[src/rtl/alu_pkg.sv]
// Shared constants for the execute/write-back stage: widths, opcodes, FSM states.
package alu_pkg;

    localparam int ALU_XLEN       = 32;
    localparam int ALU_AW         = 5;
    localparam int ALU_MUL_CYCLES = 32;

    localparam logic [3:0] OP_ADD  = 4'd0;
    localparam logic [3:0] OP_SUB  = 4'd1;
    localparam logic [3:0] OP_AND  = 4'd2;
    localparam logic [3:0] OP_OR   = 4'd3;
    localparam logic [3:0] OP_XOR  = 4'd4;
    localparam logic [3:0] OP_SLL  = 4'd5;
    localparam logic [3:0] OP_SRL  = 4'd6;
    localparam logic [3:0] OP_SRA  = 4'd7;
    localparam logic [3:0] OP_SLT  = 4'd8;
    localparam logic [3:0] OP_SLTU = 4'd9;
    localparam logic [3:0] OP_MUL  = 4'd10;
    localparam logic [3:0] OP_LUI  = 4'd11;

    typedef enum logic {
        IDLE = 1'b0,
        MUL  = 1'b1
    } state_e;

endpackage

[src/rtl/seq_mul32.sv]
// Iterative shift-add multiplier: one partial-product add per cycle, low XLEN bits kept.
module seq_mul32 #(
    parameter int XLEN       = 32,
    parameter int MUL_CYCLES = 32
) (
    input  logic            clk_i,
    input  logic            rst_i,
    input  logic            start_i,
    input  logic [XLEN-1:0] mcand_i,
    input  logic [XLEN-1:0] mplr_i,
    output logic            done_o,
    output logic [XLEN-1:0] result_o
);

    localparam int CW = (MUL_CYCLES > 1) ? $clog2(MUL_CYCLES) : 1;
    localparam logic [CW-1:0] LAST = CW'(MUL_CYCLES - 1);

    logic [XLEN-1:0] mcand_q, mcand_d;
    logic [XLEN-1:0] mplr_q, mplr_d;
    logic [XLEN-1:0] acc_q, acc_d;
    logic [CW-1:0]   cnt_q, cnt_d;
    logic            busy_q, busy_d;
    logic [XLEN-1:0] acc_sum_s;

    // The final add is exposed combinationally so the caller can capture it on the last edge.
    assign acc_sum_s = acc_q + (mplr_q[0] ? mcand_q : {XLEN{1'b0}});
    assign done_o    = busy_q && (cnt_q == LAST);
    assign result_o  = acc_sum_s;

    // Next-state for the shift-add datapath.
    always_comb begin
        mcand_d = mcand_q;
        mplr_d  = mplr_q;
        acc_d   = acc_q;
        cnt_d   = cnt_q;
        busy_d  = busy_q;
        if (start_i) begin
            mcand_d = mcand_i;
            mplr_d  = mplr_i;
            acc_d   = {XLEN{1'b0}};
            cnt_d   = {CW{1'b0}};
            busy_d  = 1'b1;
        end else if (busy_q) begin
            acc_d   = acc_sum_s;
            mcand_d = mcand_q << 1;
            mplr_d  = mplr_q >> 1;
            cnt_d   = cnt_q + {{(CW-1){1'b0}}, 1'b1};
            busy_d  = (cnt_q != LAST);
        end else begin
            busy_d  = 1'b0;
        end
    end

    // Multiplier state registers.
    always_ff @(posedge clk_i or posedge rst_i) begin
        if (rst_i) begin
            mcand_q <= {XLEN{1'b0}};
            mplr_q  <= {XLEN{1'b0}};
            acc_q   <= {XLEN{1'b0}};
            cnt_q   <= {CW{1'b0}};
            busy_q  <= 1'b0;
        end else begin
            mcand_q <= mcand_d;
            mplr_q  <= mplr_d;
            acc_q   <= acc_d;
            cnt_q   <= cnt_d;
            busy_q  <= busy_d;
        end
    end

endmodule

[src/rtl/alu_wb_pipe.sv]
// Execute/write-back stage for the 32x32 register file: ALU, write-back forwarding,
// and a stalling iterative multiplier.
module alu_wb_pipe
    import alu_pkg::*;
#(
    parameter int XLEN       = ALU_XLEN,
    parameter int AW         = ALU_AW,
    parameter int MUL_CYCLES = ALU_MUL_CYCLES
) (
    input  logic            m_clock,
    input  logic            p_reset,
    input  logic            issue_valid,
    output logic            issue_ready,
    input  logic [3:0]      op,
    input  logic [AW-1:0]   rs_a,
    input  logic [AW-1:0]   rs_b,
    input  logic [AW-1:0]   rd,
    input  logic [15:0]     imm,
    input  logic            use_imm,
    output logic            rf_read_a,
    output logic            rf_read_b,
    output logic [AW-1:0]   rf_a_addr,
    output logic [AW-1:0]   rf_b_addr,
    input  logic [XLEN-1:0] rf_a,
    input  logic [XLEN-1:0] rf_b,
    output logic            rf_write,
    output logic [AW-1:0]   rf_in_addr,
    output logic [XLEN-1:0] rf_in,
    output logic            rf_clear,
    output logic            err_illegal,
    output logic [15:0]     retired
);

    state_e          state_q, state_d;
    logic            wb_valid_q, wb_valid_d;
    logic [AW-1:0]   wb_rd_q, wb_rd_d;
    logic [XLEN-1:0] wb_data_q, wb_data_d;
    logic [AW-1:0]   mul_rd_q, mul_rd_d;
    logic            err_q, err_d;
    logic [15:0]     retired_q, retired_d;

    logic            accept_s;
    logic            mul_start_s;
    logic            mul_done_s;
    logic [XLEN-1:0] mul_result_s;
    logic [XLEN-1:0] imm_ext_s;
    logic [XLEN-1:0] op_a_s;
    logic [XLEN-1:0] op_b_s;
    logic [XLEN-1:0] alu_res_s;
    logic            illegal_s;

    assign issue_ready = (state_q == IDLE);
    assign accept_s    = issue_valid && issue_ready;
    assign rf_read_a   = accept_s;
    assign rf_read_b   = accept_s;
    assign rf_a_addr   = rs_a;
    assign rf_b_addr   = rs_b;
    assign rf_write    = wb_valid_q;
    assign rf_in_addr  = wb_rd_q;
    assign rf_in       = wb_data_q;
    assign rf_clear    = 1'b0;
    assign err_illegal = err_q;
    assign retired     = retired_q;

    // The regfile returns stale data for the register being written this cycle; forward instead.
    assign imm_ext_s = {{(XLEN-16){imm[15]}}, imm};
    assign op_a_s    = (wb_valid_q && (wb_rd_q == rs_a)) ? wb_data_q : rf_a;
    assign op_b_s    = use_imm ? imm_ext_s
                     : ((wb_valid_q && (wb_rd_q == rs_b)) ? wb_data_q : rf_b);

    // Single-cycle ALU; MUL goes to the iterative unit and 12-15 are flagged illegal.
    always_comb begin
        alu_res_s = {XLEN{1'b0}};
        illegal_s = 1'b0;
        case (op)
            OP_ADD:  alu_res_s = op_a_s + op_b_s;
            OP_SUB:  alu_res_s = op_a_s - op_b_s;
            OP_AND:  alu_res_s = op_a_s & op_b_s;
            OP_OR:   alu_res_s = op_a_s | op_b_s;
            OP_XOR:  alu_res_s = op_a_s ^ op_b_s;
            OP_SLL:  alu_res_s = op_a_s << op_b_s[4:0];
            OP_SRL:  alu_res_s = op_a_s >> op_b_s[4:0];
            OP_SRA:  alu_res_s = $signed(op_a_s) >>> op_b_s[4:0];
            OP_SLT:  alu_res_s = {{(XLEN-1){1'b0}}, ($signed(op_a_s) < $signed(op_b_s))};
            OP_SLTU: alu_res_s = {{(XLEN-1){1'b0}}, (op_a_s < op_b_s)};
            OP_MUL:  alu_res_s = {XLEN{1'b0}};
            OP_LUI:  alu_res_s = {imm, {(XLEN-16){1'b0}}};
            default: illegal_s = 1'b1;
        endcase
    end

    seq_mul32 #(
        .XLEN       (XLEN),
        .MUL_CYCLES (MUL_CYCLES)
    ) u_mul (
        .clk_i    (m_clock),
        .rst_i    (p_reset),
        .start_i  (mul_start_s),
        .mcand_i  (op_a_s),
        .mplr_i   (op_b_s),
        .done_o   (mul_done_s),
        .result_o (mul_result_s)
    );

    // Issue/stall FSM and write-back register next-state.
    always_comb begin
        state_d     = state_q;
        wb_valid_d  = 1'b0;
        wb_rd_d     = wb_rd_q;
        wb_data_d   = wb_data_q;
        mul_rd_d    = mul_rd_q;
        err_d       = 1'b0;
        mul_start_s = 1'b0;
        retired_d   = wb_valid_q ? (retired_q + 16'd1) : retired_q;
        case (state_q)
            IDLE: begin
                if (accept_s && illegal_s) begin
                    err_d = 1'b1;
                end else if (accept_s && (op == OP_MUL)) begin
                    mul_start_s = 1'b1;
                    mul_rd_d    = rd;
                    state_d     = MUL;
                end else if (accept_s) begin
                    wb_valid_d = 1'b1;
                    wb_rd_d    = rd;
                    wb_data_d  = alu_res_s;
                end else begin
                    state_d = IDLE;
                end
            end
            MUL: begin
                if (mul_done_s) begin
                    wb_valid_d = 1'b1;
                    wb_rd_d    = mul_rd_q;
                    wb_data_d  = mul_result_s;
                    state_d    = IDLE;
                end else begin
                    state_d = MUL;
                end
            end
            default: state_d = IDLE;
        endcase
    end

    // Stage registers.
    always_ff @(posedge m_clock or posedge p_reset) begin
        if (p_reset) begin
            state_q    <= IDLE;
            wb_valid_q <= 1'b0;
            wb_rd_q    <= {AW{1'b0}};
            wb_data_q  <= {XLEN{1'b0}};
            mul_rd_q   <= {AW{1'b0}};
            err_q      <= 1'b0;
            retired_q  <= 16'd0;
        end else begin
            state_q    <= state_d;
            wb_valid_q <= wb_valid_d;
            wb_rd_q    <= wb_rd_d;
            wb_data_q  <= wb_data_d;
            mul_rd_q   <= mul_rd_d;
            err_q      <= err_d;
            retired_q  <= retired_d;
        end
    end

endmodule
[config.mk]
export PLATFORM = ihp-sg13g2
export DESIGN_NAME = alu_wb_pipe
export DESIGN_NICKNAME = d
export VERILOG_FILES = /design/src/rtl/alu_pkg.sv /design/src/rtl/seq_mul32.sv /design/src/rtl/alu_wb_pipe.sv
export SDC_FILE = /design/constraint.sdc
export NUM_CORES = 1
export LEC_CHECK = 0
export BUFFER_PORTS_ARGS = -buffer_cell sg13g2_buf_2
export CORE_MARGIN = 20
export CORE_UTILIZATION = 55
export CTS_BUF_LIST = sg13g2_buf_16
export CTS_CLUSTER_DIAMETER = 150
export DETAILED_ROUTE_END_ITERATION = 16
export GPL_TIMING_DRIVEN = 0
export PLACE_DENSITY = 0.77
export SYNTH_ARGS = -nofsm -noshare
export SYNTH_HDL_FRONTEND = slang
export SYNTH_SLANG_ARGS = --single-unit
[constraint.sdc]
create_clock -name m_clock -period 3 [get_ports m_clock]
set_input_delay 0.15 -clock m_clock [delete_from_list [all_inputs] [get_ports m_clock]]
set_output_delay 0.15 -clock m_clock [all_outputs]
set_load 0.05 [all_outputs]
==> run_results.csv <==
group,metric,value,unit
critical_path,required,3.17,ns
timing,fin_ws,-0.860,ns
clocking,clkLatencyLatePin,0.30,ns
hold_path,hp-class,"input pin to flop",
hold_path,hold_path_depth,3,
synthesis,yosys.area.top_type_share,23.7,%
drt,post_drt_wl_per_cell,38.7,um
timing,setup_viol,45,
floorplanning,tapCellCount,0,
pwr,p_seq_share,29.3,%
clocking,cts.clk_slew.worst_paths,0.02,ns
global_routing,grt_pass1_vias,23790,
hold_path,min_from,"issue_valid",
synthesis,synth-seq-area-share,23.7,%
synthesis,synth_warnings,1,
synthesis,synthDistinctLibCells,39,
global_routing,grt_max_degree,17,
timing,period_needed,3.86,ns
timing,rsz0062_at_grt,"yes",
timing,min_period_over_period,129,%
pwr,netSwitchingFraction,39.1,%
critical_path,crit_slowest_cell,"a221oi_1",
drt,drt_iter0_markers,4037,
critical_path,worstSetupStartpointType,"flop",
pwr,power_density,357,mW/mm^2
drt,dr_total_vias,26833,
hold_path,min_to,"err_illegal",
floorplanning,ios,172,
pwr,combPwrFrac,49.7,%
synthesis,synth.area.top_cells,"dfrbpq_1, o21ai_1, mux2_1",
run_status,outcome,"complete, but fails checks",
final_layout,drive_gt1_share,18.2,%
final_layout,finalNetCount,3636,
timing,fmax,0.259,GHz
synthesis,synth-seq-cells,163,
timing,max-slew-margin-rel,79.7,%
synthesis,syn_inst,2754,
pwr,p_switching,6.14,mW
clocking,htree_levels,5,
clocking,root_buffer,"buf_16",
global_routing,antenna_found_initial,0,
floorplanning,rows,64,
drt,metal2_length,52600,um
critical_path,crit_fanout,8,
pwr,vdd_drop_max,0.00806,V
critical_path,worstPathArrival,4.03,ns
critical_path,r2r-end,"rf_in[23]",
floorplanning,die_width,288,um
floorplanning,initial_utilization,56.4,%
timing,hold_viol_final,0,
pwr,p_int,9.57,mW
critical_path,slowest_delay,0.29,ns
timing,tightest_slew,0.509,ns
critical_path,cp_common_cell,"a221oi_1",
clocking,cts_buffer_depth,3,
critical_path,path_delay_family,"compound AO/OA/AOI/OAI gates",
floorplanning,core-area,0.0598,mm^2
critical_path,reg2regPathDepth,29,
clocking,tritoncts,"done",
critical_path,regToRegStartpoint,"rf_in_addr[3]",
run_status,violations,"fanout limit, setup timing",
drt,drcViolationCount,0,
timing,final.setup_skew,0.00941,ns
global_routing,grt_first_pass_wirelength,189000,um
placement,io_buffers,166,
synthesis,synth.cell_area,0.0337,mm^2
drt,first_pass_iters,6,
timing,final_max_slew_viol_count,0,
clocking,clkSinkCount,163,
final_layout,antenna_cells,0,
drt,wl_metal4,30300,um
floorplanning,die_height,288,um
drt,ant_nets,0,
job,maxCapViolCount,0,
synthesis,synth-main-ff-cell,"dfrbpq_1",
critical_path,setup.worst_path.class,"flop to flop",
pwr,leakage,1360,nW
final_layout,post-route-util,73.5,%
timing,drv_fanout,1,
critical_path,setup.worst_path.end_class,"flop",
placement,dp_slack,-1.50,ns
floorplanning,design.die.area,0.0827,mm^2
synthesis,synth_top_area_cell,"dfrbpq_1",
critical_path,rrSetupSlack,-0.86,ns
global_routing,grt_usage,20.6,%
synthesis,synth.net_count,2857,
placement,place_congestion,0.623,
drt,totalWireLength,137000,um
placement,hpwl,99500,um
final_layout,syn_to_final_growth,30.5,%
pwr,clock_power_share,21.0,%
critical_path,critPathBufInv,9,
clocking,numCtsBuffers,49,
drt,dr_wl_metal3,51100,um
global_routing,grt_overflow,0,
timing,tns,-23.36,ns
drt,viasPerCell,7.59,
synthesis,syn_avg_cell_area,12.2,um^2
-- Yosys cell counts, types with 5 or more instances --
master and count:
inv_1 56, nor2_1 286, a21o_1 60, nor4_2 5, mux4_1 7, or2_1 26, and2_1 73, mux2_1 174
nor3_1 66, nand4_1 25, nand3_1 74, a22oi_1 44, buf_8 11, a21oi_2 9, xor2_1 54, buf_4 18
and3_1 21, nor2b_1 31, nand2b_1 44, nand2_1 344, a21oi_1 234, nand3b_1 5, nor4_1 21, a221oi_1 67
buf_2 48, dfrbpq_1 163, and4_1 6, or3_1 8, or4_1 5, o21ai_1 363, buf_1 287, xnor2_1 105
-- area by class of cell --
class                           count  area (um^2)
Multi-Input combinational cell   2165        23000
Tie cell                            1         7.26
Clock inverter                      3         16.3
Clock buffer                       49         2220
Inverter                           58          330
Timing Repair Buffer              755         7040
Buffer                            340         3340
Sequential cell                   163         8010
Fill cell                        2652        15800
-- per-stage QoR --
stage	std cells	power [mW]	instance area (um^2)	hold WS, ns
after floorplan	2754	8.96	33800	0.267
after global placement	2920	10.7	35300	0.271
after detailed placement	3125	11.1	36800	0.284
after CTS	3508	14.9	43000	0.0556
after global routing	3534	16.2	44000	0.0630
final	3534	15.7	44000	0.0752
-- layer usage --
metal	track usage, %	up-vias	part of all wire (%)
Metal5	0.428	-	2.0
Metal4	9.21	375	22
Metal3	28.8	3249	37
Metal2	46.7	12096	38
Metal1	-	11113	-
-- power groups by stage --
stage               combinational, mW  sequential (mW)  clock [mW]
finish                           7.80             4.60        3.30
global route                     8.14             4.64        3.39
global placement                 6.15             4.53           0
floorplan                        4.07             4.89           0
CTS                              7.10             4.55        3.28
detailed placement               6.54             4.54           0
-- worst reg2reg max path, delay by kind of cell, from the launching register on --
family	cells	stage delay, ns
buffers and inverters	9	1.05
XOR/XNOR	2	0.26
flip-flops	1	0.20
AO/OA/AOI/OAI	11	1.38
AND/OR/NAND/NOR	6	0.72
multiplexers	1	0.14
-- worst max-delay path by stage --
stage / cells after the start / start / slack, ns / to
2_1_floorplan: 28 / rf_in_addr[3] / -0.16 / rf_in[30]
3_3_place_gp: 26 / rf_in_addr[3] / -0.71 / rf_in[0]
3_5_place_dp: 26 / rf_write / -1.50 / rf_in[18]
4_1_cts: 28 / rf_in_addr[2] / -0.50 / rf_in[31]
5_1_grt: 29 / rf_in_addr[0] / -0.99 / rf_in[30]
6_report: 29 / rf_in_addr[3] / -0.86 / rf_in[23]
-- cell families (layout without fill, tap and decap cells) --
logic type / Yosys count / in the layout / share of synthesized area [%]
compound gates: 777 / 777 / 23.0
xor+xnor: 159 / 159 / 6.85
buf+inv: 425 / 1205 / 10.4
flops: 163 / 163 / 23.7
mux: 181 / 181 / 10.2
other cells: 1 / 1 / 0.0215
simple gates: 1048 / 1048 / 25.9
-- cell usage in the layout, fill, tap and decap left out, types with 5 or more instances in the layout --
cell,Yosys,routed
buf_2,48,274
nor3_1,66,52
mux4_1,7,7
and3_1,21,20
xor2_1,54,54
or2_1,26,26
a21oi_2,9,66
or3_1,8,8
nor3_2,2,16
inv_1,56,57
a21o_1,60,56
nand2b_1,44,41
mux2_1,174,163
o21ai_1,363,363
mux2_2,0,11
dfrbpq_1,163,149
buf_4,18,40
nand2_1,344,316
nand3_1,74,74
nor4_2,5,18
buf_1,287,697
nand3b_1,5,5
buf_16,3,63
and2_1,73,71
nor2_1,286,261
or4_1,5,5
nand2_2,0,28
nor2b_1,31,29
buf_8,11,65
xnor2_1,105,105
nor4_1,21,8
dfrbpq_2,0,14
a21oi_1,234,177
a22oi_1,44,44
nor2_2,4,29
nand4_1,25,25
a221oi_1,67,67
dlygate4sd3_1,0,5
-- state kept, by name, indices dropped and copies added (netlist names), 5 cells and up --
name	cells
u_mul.acc_q	32
retired	16
rf_in_addr	5
u_mul.cnt_q	5
mul_rd_q	5
u_mul.mplr_q	32
u_mul.mcand_q	32
rf_in	32
-- repair_timing --
action,4_1_cts,5_1_grt
resized for setup,292,171
pin swaps,176,181
endpoints found under the hold margin,7,0
gates cloned,0,0
hold buffers,5,0
setup endpoints to repair,46,55
setup buffers,405,150
Power figures use the tool's default switching activity.
